`config.mk`:
```
export PLATFORM = asap7
export DESIGN_NAME = trap_sequencer
export DESIGN_NICKNAME = d
export VERILOG_FILES = /design/src/rtl/trap_sequencer.sv
export SDC_FILE = /design/constraint.sdc
export NUM_CORES = 1
export LEC_CHECK = 0
export ABC_AREA = 1
export BUFFER_PORTS_ARGS = -buffer_cell BUFx2_ASAP7_75t_R
export CELL_PAD_IN_SITES_DETAIL_PLACEMENT = 2
export CELL_PAD_IN_SITES_GLOBAL_PLACEMENT = 2
export CORE_AREA = 1.2 1.2 16.6 24.4
export CORNER = TC
export DETAILED_ROUTE_END_ITERATION = 16
export DIE_AREA = 0 0 17.8 25.6
export PLACE_DENSITY_LB_ADDON = 0.08
export SYNTH_ARGS = -nofsm -noshare
export SYNTH_HDL_FRONTEND = slang
export SYNTH_SLANG_ARGS = --single-unit
```
`constraint.sdc`:
```
# times in ps, capacitances in fF
create_clock -name clk -period 670 [get_ports clk]
set_input_delay 33.5 -clock clk [delete_from_list [all_inputs] [get_ports clk]]
set_output_delay 33.5 -clock clk [all_outputs]
set_load 10 [all_outputs]
```
`src/rtl/trap_sequencer.sv`:
```
// trap_sequencer: M-mode trap / mret sequencer owning the CSR write port.
// Latency: trap redirect at N+5 (writes N+1..N+4), mret redirect at N+2; IDLE passthrough is combinational.
// Backpressure: holds stall/trap_busy while sequencing, ignores requests; optional irq via TRAP_SEQ_IRQ_EN.
module trap_sequencer #(
   parameter int DATA_WIDTH     = 32,
   parameter int CSR_ADDR_WIDTH = 12
) (
   input  logic                      clk,
   input  logic                      reset,
   input  logic [DATA_WIDTH-1:0]     pc_in,
   input  logic [DATA_WIDTH-1:0]     instr_in,
   input  logic [DATA_WIDTH-1:0]     fault_addr_in,
   input  logic [4:0]                exc_req,
   input  logic                      irq_ext,
   input  logic                      mret,
   input  logic [DATA_WIDTH-1:0]     mstatus_in,
   input  logic [DATA_WIDTH-1:0]     mie_in,
   input  logic [DATA_WIDTH-1:0]     mtvec_in,
   input  logic [DATA_WIDTH-1:0]     mepc_in,
   input  logic                      pipe_csr_wr,
   input  logic [CSR_ADDR_WIDTH-1:0] pipe_csr_addr,
   input  logic [DATA_WIDTH-1:0]     pipe_csr_data,
   input  logic [1:0]                pipe_csr_cntrl,
   output logic                      csr_wr,
   output logic [CSR_ADDR_WIDTH-1:0] csr_addr,
   output logic [DATA_WIDTH-1:0]     csr_data,
   output logic [1:0]                csr_cntrl,
   output logic                      stall,
   output logic                      flush,
   output logic                      redirect_valid,
   output logic [DATA_WIDTH-1:0]     redirect_pc,
   output logic                      trap_busy
);

   localparam logic [2:0] S_IDLE      = 3'd0;
   localparam logic [2:0] S_W_MEPC    = 3'd1;
   localparam logic [2:0] S_W_MCAUSE  = 3'd2;
   localparam logic [2:0] S_W_MTVAL   = 3'd3;
   localparam logic [2:0] S_W_MSTATUS = 3'd4;
   localparam logic [2:0] S_R_MSTATUS = 3'd5;
   localparam logic [2:0] S_REDIRECT  = 3'd6;

   localparam logic [DATA_WIDTH-1:0] IRQ_CAUSE = {1'b1, {(DATA_WIDTH-5){1'b0}}, 4'hB};

   logic [2:0]            state;
   logic [DATA_WIDTH-1:0] lat_pc, lat_cause, lat_tval, lat_mstatus;
   logic                  lat_mret;

   logic                  exc_any, irq_take, event_take;
   logic [3:0]            exc_code;
   logic [DATA_WIDTH-1:0] exc_tval;
   logic [DATA_WIDTH-1:0] trap_mstatus, mret_mstatus;

   // Only some mie/mtvec bits matter; irq_ext is dead when interrupts are compiled out.
   logic unused_inputs;
   assign unused_inputs = ^{irq_ext, mie_in, mtvec_in[1:0]};

   // Exception priority encode: lowest set index wins; mtval source follows the cause.
   always_comb begin
      exc_any  = |exc_req;
      exc_code = 4'd0;
      exc_tval = '0;
      if (exc_req[0]) begin
         exc_code = 4'd3;
      end else if (exc_req[1]) begin
         exc_code = 4'd0;
         exc_tval = fault_addr_in;
      end else if (exc_req[2]) begin
         exc_code = 4'd2;
         exc_tval = instr_in;
      end else if (exc_req[3]) begin
         exc_code = 4'd11;
      end else if (exc_req[4]) begin
         exc_code = 4'd4;
         exc_tval = fault_addr_in;
      end
   end

`ifdef TRAP_SEQ_IRQ_EN
   assign irq_take = irq_ext & mstatus_in[3] & mie_in[11] & ~exc_any;
`else
   assign irq_take = 1'b0;
`endif

   assign event_take = exc_any | irq_take | mret;

   // mstatus images written on trap entry and on mret.
   always_comb begin
      trap_mstatus        = lat_mstatus;
      trap_mstatus[7]     = lat_mstatus[3];
      trap_mstatus[3]     = 1'b0;
      trap_mstatus[12:11] = 2'b11;
      mret_mstatus        = lat_mstatus;
      mret_mstatus[3]     = lat_mstatus[7];
      mret_mstatus[7]     = 1'b1;
   end

   // Sequence state and event latches; reset abandons any sequence in flight.
   always_ff @(posedge clk or posedge reset) begin
      if (reset) begin
         state       <= S_IDLE;
         lat_pc      <= '0;
         lat_cause   <= '0;
         lat_tval    <= '0;
         lat_mstatus <= '0;
         lat_mret    <= 1'b0;
      end else begin
         case (state)
            S_IDLE: begin
               if (exc_any || irq_take) begin
                  state       <= S_W_MEPC;
                  lat_pc      <= pc_in;
                  lat_cause   <= irq_take ? IRQ_CAUSE : DATA_WIDTH'(exc_code);
                  lat_tval    <= exc_tval;
                  lat_mstatus <= mstatus_in;
                  lat_mret    <= 1'b0;
               end else if (mret) begin
                  state       <= S_R_MSTATUS;
                  lat_mstatus <= mstatus_in;
                  lat_mret    <= 1'b1;
               end
            end
            S_W_MEPC:    state <= S_W_MCAUSE;
            S_W_MCAUSE:  state <= S_W_MTVAL;
            S_W_MTVAL:   state <= S_W_MSTATUS;
            S_W_MSTATUS: state <= S_REDIRECT;
            S_R_MSTATUS: state <= S_REDIRECT;
            default:     state <= S_IDLE;
         endcase
      end
   end

   // Output decode: passthrough in IDLE (dropped on an accepted event), sequence writes otherwise.
   always_comb begin
      csr_wr         = 1'b0;
      csr_addr       = '0;
      csr_data       = '0;
      csr_cntrl      = 2'b00;
      stall          = 1'b0;
      flush          = 1'b0;
      redirect_valid = 1'b0;
      redirect_pc    = '0;
      trap_busy      = 1'b0;
      if (!reset) begin
         case (state)
            S_IDLE: begin
               if (!event_take) begin
                  csr_wr    = pipe_csr_wr;
                  csr_addr  = pipe_csr_addr;
                  csr_data  = pipe_csr_data;
                  csr_cntrl = pipe_csr_cntrl;
               end
            end
            S_W_MEPC: begin
               csr_wr   = 1'b1;
               csr_addr = CSR_ADDR_WIDTH'(12'h341);
               csr_data = lat_pc;
               flush    = 1'b1;
            end
            S_W_MCAUSE: begin
               csr_wr   = 1'b1;
               csr_addr = CSR_ADDR_WIDTH'(12'h342);
               csr_data = lat_cause;
            end
            S_W_MTVAL: begin
               csr_wr   = 1'b1;
               csr_addr = CSR_ADDR_WIDTH'(12'h343);
               csr_data = lat_tval;
            end
            S_W_MSTATUS: begin
               csr_wr   = 1'b1;
               csr_addr = CSR_ADDR_WIDTH'(12'h300);
               csr_data = trap_mstatus;
            end
            S_R_MSTATUS: begin
               csr_wr   = 1'b1;
               csr_addr = CSR_ADDR_WIDTH'(12'h300);
               csr_data = mret_mstatus;
               flush    = 1'b1;
            end
            S_REDIRECT: begin
               redirect_valid = 1'b1;
               redirect_pc    = lat_mret ? mepc_in : {mtvec_in[DATA_WIDTH-1:2], 2'b00};
            end
            default: ;
         endcase
         if (state != S_IDLE) begin
            stall     = 1'b1;
            trap_busy = 1'b1;
         end
      end
   end

endmodule

```
==> results of run 1 <==
-- layout make-up --
cell class	instances	area, µm²
Fill cell	2364	203.2
Multi-Input combinational cell	585	61.32
Sequential cell	104	39.42
Timing Repair Buffer	469	34.69
Tap cell	170	4.957
Tie cell	104	4.549
Clock buffer	12	2.158
Inverter	28	1.356
Clock inverter	3	0.2770
-- worst paths after layout --
| check | endpoint |
|---|---|
| worst max-delay path | csr_data[31] |
| worst min register to register | lat_cause[0] |
| worst max register to register | lat_tval[5] |
| max in group asynchronous | lat_pc[30] |
| min in group asynchronous | lat_pc[1] |
| worst min-delay path | lat_cause[0] |
-- logic make-up (layout without fill, tap and decap cells) --
family | Yosys count | in the layout | synth area share
buffers and inverters | 95 | 512 | 0.06796
AND/OR/NAND/NOR | 377 | 377 | 0.3439
AO/OA/AOI/OAI | 208 | 208 | 0.2232
other | 1 | 104 | 0.0004045
flip-flops | 104 | 104 | 0.3646
-- power by group --
part           internal [mW]  switching, mW  total [mW]
Sequential             0.291         0.0715       0.363
Clock                 0.0658         0.0670       0.133
Combinational          0.267          0.447       0.715
Total                  0.624          0.586        1.21
-- metrics by stage --
step	util	setup WS (ps)	area, µm²	hold slack [ps]	power (mW)
2_1_floorplan	-	54.34	112.6	38.94	0.9743
3_3_place_gp	0.3891	165.7	137.0	57.61	1.069
3_5_place_dp	0.3891	166.8	137.0	57.91	1.075
4_1_cts	0.4226	99.01	148.7	0.9526	1.222
5_1_grt	0.4226	74.95	148.7	1.340	1.264
6_report	0.4226	100.4	148.7	4.207	1.210
-- timing repair --
item                                   4_1_cts  5_1_grt
gates resized for setup                      0        0
hold buffers                               128        0
endpoints found under the hold margin       96        0
-- worst max-delay path: stages (launching register included) --
cell,delay [ps]
DFFASRHQNx1,100
INVx1,88
NOR2x1,58
INVx2,102
OAI22x1,29
NOR2x1,24
AOI21x1,14
BUFx2,43
-- state kept, by name, summed over array words and instances (netlist names) --
register	flops
lat_mstatus	32
lat_pc	32
lat_tval	32
lat_cause	4
state	3
lat_mret	1
-- layer usage --
layer | wire, µm | GRT usage | share of wire | up-vias
M7 | 0 | 0 | 0 | -
M4 | 327 | 0.03850 | 0.087 | 137
M2 | 1424 | 0.2073 | 0.38 | 5233
M6 | 0 | 0 | 0 | 0
M1 | - | - | - | 3562
M3 | 1841 | 0.2075 | 0.49 | 522
M5 | 175 | 0.03228 | 0.046 | 0
-- layout by cell type, fill, tap and decap left out, types with 3 or more instances in the layout --
cell type / count
AND2x2: 63
AND3x1: 39
AO21x1: 65
AOI21x1: 40
AOI22x1: 35
BUFx2: 455
BUFx3: 9
BUFx6f: 5
BUFx8: 10
DFFASRHQNx1: 104
INVx1: 22
INVx2: 3
INVx3: 4
NAND2x1: 16
NAND3x1: 42
NOR2x1: 161
NOR3x1: 12
OAI21x1: 40
OAI22x1: 25
OR2x2: 31
OR3x1: 7
TIEHIx1: 104
==> impl_metrics.tcl, run 1 <==
set metrics [dict create \
    cts_tree "built" \
    setup.worst_path.start "state[1]" \
    cts_buffer_depth 2 \
    max-slew-margin-rel 0.1563 \
    layout-drive-gt1-share 0.4521 \
    synthesis.area_um2 108.1 \
    overflow 0 \
    tns_ps 0 \
    track_usage 0.09975 \
    synth_cells 785 \
    max_cap_viol_count 0 \
    maxSlewViolCount 0 \
    synth_ff_type "DFFASRHQNx1" \
    p_leak_nw 108.3 \
    ir_worst_vdd_mv 2.746 \
    avgRoutedWirePerCell_um 2.555 \
    setup_viol 0 \
    power.density_nw_per_um2 8138 \
    start_kind "register" \
    holdCritStartpoint "exc_req[0]" \
    synthArstFlopShare 1.000 \
    first_iter_violations 140 \
    clkLatencyLatePin_ps 58 \
    rr_startpoint "state[1]" \
    pin_count 363 \
    vias_per_cell 6.409 \
    postCtsSetupRepairBufs 0 \
    cts_sinks 104 \
    cts_root_buf "BUFx8" \
    period_minus_slack_ps 569.6 \
    final_antenna_net_count 0 \
    start_util 0.3072 \
    synth_most_common_cell "NOR2x1" \
    cp_max_fo 28 \
    arrival_ps 536 \
    num_rows 85 \
    synth.area.top_cells "DFFASRHQNx1, NOR2x1, NAND3x1" \
    rr_worst_depth 7 \
    endpoint_kind "primary output" \
    dp_hpwl_um 2716 \
    hold_depth 3 \
    antenna_cells 0 \
    core_area_um2 352.0 \
    drcViolationCount 0 \
    numCtsBuffers 9 \
    area_growth_pct 37.55 \
    r2r_slack_ps 169 \
    synth_top_area_share 0.3646 \
    grt_pass1_wl_um 5665 \
    yosysSeqAreaShare 0.3646 \
    tightest_slew_ps 270.0 \
    rsz0062_at_grt "no" \
    vias 9454 \
    hold_class "in2reg" \
    hold_violations 0 \
    yosys.area.top_type "DFFASRHQNx1" \
    gp_congestion 0.5294 \
    fmax_mhz 1756 \
    die_x_um 17.80 \
    outcome "complete, no violations" \
    fin_crit_sh 0.8501 \
    die_h_um 25.60 \
    nets 1581 \
    synth.distinct_cells 30 \
    grt_pass1_vias 9572 \
    clock_skew_ps 3.547 \
    dp_cells 1332 \
    fin_cells 1475 \
    portBuffers 327 \
    yosysWarnings 1 \
    wl_um 3769 \
    grt_max_degree 106 \
    ys_seq_elements 104 \
    die-area_um2 455.7 \
    synth.avg_cell_area_um2 0.1377 \
    cp.required_ps 637 \
    h-tree-depth 3 \
    path_clk_slew_ps 20 \
    crit_type "reg2out" \
    firstDrtPassIters 4 \
    yosys-top-cells-count "NOR2x1, DFFASRHQNx1, AO21x1" \
]
No activity file was read; power rests on OpenSTA's default activity.
==> inputs of run 2 (changes only) <==
CTS_BUF_LIST = BUFx4_ASAP7_75t_R BUFx8_ASAP7_75t_R BUFx16f_ASAP7_75t_R   (was not set)
SLEW_MARGIN = 10   (was not set)
==> run 2 against run 1 <==
Effect of this change: die area unchanged; sequential share of layout area rose by 0.052 points; worst setup slack gained 3.4 ps; count of clock-buffer cells in the layout fell by 2; critical path depth stayed put; routed wire length decreased by 0.11%; clock power fell by 9%; sequential power hardly changed; final cell count is the same; combinational power is essentially flat.
==> impl_metrics.tcl, run 2 (synthesis results as in run 1) <==
set metrics [dict create \
    outcome "complete, no violations" \
    max_cap_viol_count 0 \
    final_common_cell "BUFx2" \
    h-tree-depth 3 \
    die_x_um 17.80 \
    hold_violations 0 \
    wl_m2_um 1418 \
    numCtsBuffers 9 \
    pin_count 363 \
    hold_class "in2reg" \
    max-slew-margin-rel 0.1557 \
    placed_cell_area_um2 137.0 \
    cpMostUsedCell "NOR2x1" \
    p_leak_nw 107.8 \
    clock_skew_ps 2.752 \
    overflow 0 \
    grt_pass1_wl_um 5662 \
    area_growth_pct 37.28 \
    endpoint_kind "primary output" \
    r2r_slack_ps 169 \
    cts_tree "built" \
    postCtsSetupRepairBufs 0 \
    first_iter_violations 139 \
    ir_worst_vdd_mv 2.743 \
    top_layer "M5" \
    hold_depth 3 \
    final_cell_mix "BUFx2, NOR2x1, DFFASRHQNx1, TIEHIx1, AO21x1" \
    crit_type "reg2out" \
    avgRoutedWirePerCell_um 2.553 \
    maxSlewViolCount 0 \
    die-area_um2 455.7 \
    period_minus_slack_ps 566.2 \
    core_area_um2 352.0 \
    nets 1581 \
    m3_length_um 1841 \
    m4_length_um 329 \
    fin_crit_sh 0.8450 \
    reg_top3 "lat_mstatus (32), lat_pc (32), lat_tval (32)" \
    track_usage 0.09957 \
    cts_sinks 104 \
    rr_startpoint "state[1]" \
    firstDrtPassIters 4 \
    tns_ps 0 \
    start_kind "register" \
    cp_slowest_cell "INVx2" \
    worstPathCellList "INVx1 > NOR2x1 > INVx2 > OAI22x1 > NOR2x1 > AOI21x1 > BUFx2" \
    cp.required_ps 637 \
    tightest_slew_ps 270.2 \
    r2r-end "lat_tval[5]" \
    cts_buffer_depth 2 \
    multi_input_area_um2 61.32 \
    cts_root_buf "BUFx8" \
    vias 9424 \
    crit_buf_inv 3 \
    portBuffers 327 \
    antenna_cells 0 \
    rr_worst_depth 7 \
    grt_max_degree 106 \
    setup_viol 0 \
    crit_family "buffers and inverters" \
    rsz0062_at_grt "no" \
    die_h_um 25.60 \
    layout-drive-gt1-share 0.4521 \
    path_clk_slew_ps 19 \
    post_cts_resized 0 \
    min_to "lat_cause[0]" \
    power.density_nw_per_um2 8073 \
    final_area_um2 148.4 \
    start_util 0.3072 \
    filler_cell_count 2364 \
    gp_congestion 0.5294 \
    dp_hpwl_um 2716 \
    vias_per_cell 6.389 \
    num_rows 85 \
    clkLatencyLatePin_ps 57 \
    wl_um 3765 \
    final_antenna_net_count 0 \
    fmax_mhz 1766 \
    grt_pass1_vias 9575 \
    holdCritStartpoint "exc_req[0]" \
    arrival_ps 533 \
    cp_slowest_stage_delay_ps 103 \
    cp_max_fo 28 \
    drcViolationCount 0 \
    regArea_um2 39.42 \
    hold_buffers 128 \
]
[run 2: cell count changes in the layout (fill, tap and decap cells not counted), sizes merged]
cell and change:
INV +2, BUF -2
[run 2: worst max path at each step]
stage | startpoint | endpoint | cells after the start
floorplan | reset | redirect_pc[22] | 5
global placement | state[1] | csr_data[11] | 7
detailed placement | state[1] | csr_data[11] | 7
CTS | state[1] | csr_data[11] | 7
global route | state[1] | csr_data[31] | 7
finish | state[1] | csr_data[31] | 7
[run 2: tightest hold or removal path: stages]
cell and delay (ps):
BUFx2 19, NOR2x2 15, AOI22x1 10
[run 2: layout make-up]
| type | instances | area share |
|---|---|---|
| clock inverter | 5 | 0.002652 |
| timing repair buffer | 469 | 0.2337 |
| tap | 170 | 0.03340 |
| clock buffer | 10 | 0.01179 |
| tie | 104 | 0.03065 |
| sequential | 104 | 0.2656 |
| multi-input combinational | 585 | 0.4131 |
| inverter | 28 | 0.009135 |
[run 2: metrics by stage]
stage / utilization / hold WS [ps] / instances / setup slack [ps] / total power, mW
after floorplan: - / 38.94 / 888 / 54.34 / 0.9743
after global routing: 0.4217 / 1.406 / 1475 / 75.66 / 1.252
after global placement: 0.3891 / 57.61 / 1332 / 165.7 / 1.069
final: 0.4217 / 4.277 / 1475 / 103.8 / 1.198
after detailed placement: 0.3891 / 57.91 / 1332 / 166.8 / 1.075
after CTS: 0.4217 / 1.081 / 1475 / 99.24 / 1.210
[run 2: routing by layer]
metal	track usage	up-vias
M1	-	3562
M2	0.2072	5202
M3	0.2073	519
M4	0.03799	141
M5	0.03202	0
M6	0	0
M7	0	-
[run 2: power by group]
part	total (mW)	switching, mW	internal, mW
sequential	0.363	0.0715	0.291
clock	0.121	0.0670	0.0541
combinational	0.714	0.447	0.267
==> inputs of run 3 (changes only) <==
ABC_AREA = 0   (was 1)
CORE_AREA = 1.2 1.2 16.1 23.7   (was 1.2 1.2 16.6 24.4)
DIE_AREA = 0 0 17.3 24.9   (was 0 0 17.8 25.6)
clock period = 560 ps   (was 670 ps; I/O delays follow)
==> run 3 against run 2 <==
Effect of this change: first-iteration DRC count is 0.72% lower; global-route usage is 0.45 points lower; critical path depth is 1 lower; sequential power is 29% higher; via count is 7.8% lower; critical endpoint is now csr_data[11]; hold slack worse by 1.2 ps; combinational power is 29% higher; register-to-register slack better by 3 ps.
==> impl_metrics.tcl, run 3 <==
set metrics [dict create \
    outcome "complete, no violations" \
    rsz0062_at_grt "no" \
    num_rows 82 \
    maxSlewViolCount 0 \
    final_core_util 0.4193 \
    tightest_slew_ps 236.7 \
    synth.avg_cell_area_um2 0.1481 \
    synth_xor_area_frac 0.001636 \
    p_switching_uw 688.6 \
    placed_cell_area_um2 125.7 \
    rr_worst_depth 5 \
    antenna_cells 0 \
    core_area_um2 328.8 \
    portBuffers 327 \
    synth.distinct_cells 35 \
    post_cts_resized 0 \
    drcViolationCount 0 \
    gp_congestion 0.5338 \
    vias 8691 \
    final_cell_mix "BUFx2, DFFASRHQNx1, TIEHIx1" \
    whs_ps 3.095 \
    setup_viol 0 \
    finalPower_mw 1.533 \
    yosys.area.top_type "DFFASRHQNx1" \
    clock_skew_ps 2.703 \
    max-slew-margin-rel 0.2602 \
    reg_top3 "lat_mstatus (32), lat_pc (32), lat_tval (32)" \
    filler_cell_count 2231 \
    synth_compound_area_frac 0.3326 \
    grt_pass1_vias 8801 \
    grt_pass1_wl_um 5112 \
    rr_startpoint "state[2]" \
    internal_power_uw 844.0 \
    hold_class "in2async" \
    synth_cells 662 \
    pin_count 363 \
    crit_type "reg2out" \
    grt_max_degree 84 \
    final_antenna_net_count 0 \
    synth.area.top_cells "DFFASRHQNx1, OAI22x1, AND2x2" \
    fin_cells 1348 \
    cp_max_fo 13 \
    r2r-end "lat_mstatus[13]" \
    numCtsBuffers 9 \
    p_comb_frac 0.599 \
    tns_ps 0 \
    overflow 0 \
    hold_violations 0 \
    place_ws_ps 150.6 \
    p_leak_nw 103.1 \
    setup_ws_ps 92.41 \
    r2r_slack_ps 172 \
    cts_root_buf "BUFx8" \
    wl_um 3435 \
    final_common_cell "BUFx2" \
    clkLatencyLatePin_ps 57 \
    area_growth_pct 40.60 \
    cts_buffer_depth 2 \
    power.density_nw_per_um2 11120 \
    avgRoutedWirePerCell_um 2.548 \
    max_cap_viol_count 0 \
    layout-drive-gt1-share 0.5946 \
    start_util 0.2982 \
    die_x_um 17.30 \
    synth_top_area_share 0.4021 \
    p_seq_frac 0.306 \
    track_usage 0.09504 \
    swShare 0.4493 \
    yosysWarnings 1 \
    fin_crit_sh 0.8350 \
    die-area_um2 430.8 \
    vias_per_cell 6.447 \
    synth_comb_area_leader "compound AO/OA/AOI/OAI gates" \
    arrival_ps 440 \
    synthesis.area_um2 98.05 \
    fmax_mhz 2139 \
    dp_hpwl_um 2494 \
    synthArstFlopShare 1.000 \
    dp_cells 1202 \
    cts_tree "built" \
    yosysSeqAreaShare 0.4021 \
    synth_most_common_cell "DFFASRHQNx1" \
    final_area_um2 137.9 \
    period_minus_slack_ps 467.6 \
    first_iter_violations 138 \
    path_clk_slew_ps 20 \
    ys_seq_elements 104 \
    die_h_um 24.90 \
    synth_fa_ha_area_frac 0 \
    synth_ff_type "DFFASRHQNx1" \
    h-tree-depth 3 \
    firstDrtPassIters 3 \
    synth_simple_gate_area_frac 0.1886 \
    nets 1459 \
    ir_worst_vdd_mv 2.657 \
    cts_sinks 104 \
    endpoint_kind "primary output" \
    start_kind "register" \
    pwr-share-clk 0.096 \
    yosys-top-cells-count "DFFASRHQNx1, AND2x2, NAND2x1" \
    cp.required_ps 532 \
]
## run 3: cell types whose count changed after synthesis, moves of 10 or more
cell	previous run	this run
BUFx6f	4	14
NOR3x1	12	0
AND2x2	63	103
OAI22x1	25	63
NAND3x1	42	0
INVx1	24	13
AND3x1	39	4
NAND2x1	16	70
OA21x2	1	66
NOR2x1	161	3
OAI21x1	40	2
AO22x2	0	28
AOI21x1	40	3
OR2x2	31	1
## run 3: worst max-delay path by stage
stage | to | slack (ps) | cells after the start | start
after floorplan | csr_data[21] | 180 | 5 | reset
after global placement | csr_data[11] | 153 | 6 | state[0]
after detailed placement | csr_data[11] | 151 | 6 | state[0]
after CTS | csr_data[11] | 86 | 6 | state[0]
after global routing | csr_data[11] | 72 | 6 | state[0]
final | csr_data[11] | 92 | 6 | state[0]
## run 3: critical path, stage by stage (launching register included)
cell and delay [ps]:
DFFASRHQNx1 98, INVx1 42, NAND2x1 77, BUFx3 61, OAI22x1 25, AO22x2 35, BUFx2 36
## run 3: metal layers
metal	part of all wire	wire length [µm]	vias to the layer above	global-route usage
M5	0.046	158	2	0.03323
M6	0	0	0	0
M7	0	0	-	0
M3	0.46	1571	479	0.1878
M2	0.40	1385	4812	0.2076
M1	-	-	3283	-
M4	0.093	319	115	0.03700
## run 3: cell families (layout without fill, tap and decap cells)
group,after synthesis,after routing
and+or+nand+nor,203,203
DFF,104,104
xor gates and xnor gates,1,1
other,1,104
buffers and inverters,79,498
AOI/OAI and AO/OA,274,274
## run 3: cell type report
| cell class | count | area (µm²) | area share |
|---|---|---|---|
| clock inverter | 7 | 1.079 | 0.007827 |
| tie | 104 | 4.549 | 0.03300 |
| multi-input combinational | 478 | 51.28 | 0.3720 |
| inverter | 13 | 0.6269 | 0.004548 |
| clock buffer | 9 | 1.575 | 0.01142 |
| tap | 164 | 4.782 | 0.03469 |
| sequential | 104 | 39.42 | 0.2860 |
| timing repair buffer | 469 | 34.54 | 0.2506 |
## run 3: power groups by stage
| stage | logic [mW] | registers, mW | clock network, mW |
|---|---|---|---|
| 2_1_floorplan | 0.808 | 0.457 | 0 |
| 3_3_place_gp | 0.901 | 0.474 | 0 |
| 3_5_place_dp | 0.906 | 0.476 | 0 |
| 4_1_cts | 0.928 | 0.470 | 0.151 |
| 5_1_grt | 0.963 | 0.477 | 0.157 |
| 6_report | 0.918 | 0.468 | 0.147 |
## run 3: what timing repair did
action / CTS / global route
setup buffers: 0 / 0
setup endpoints to repair: 0 / 0
hold buffers: 130 / 0
hold endpoints to repair: 97 / 0
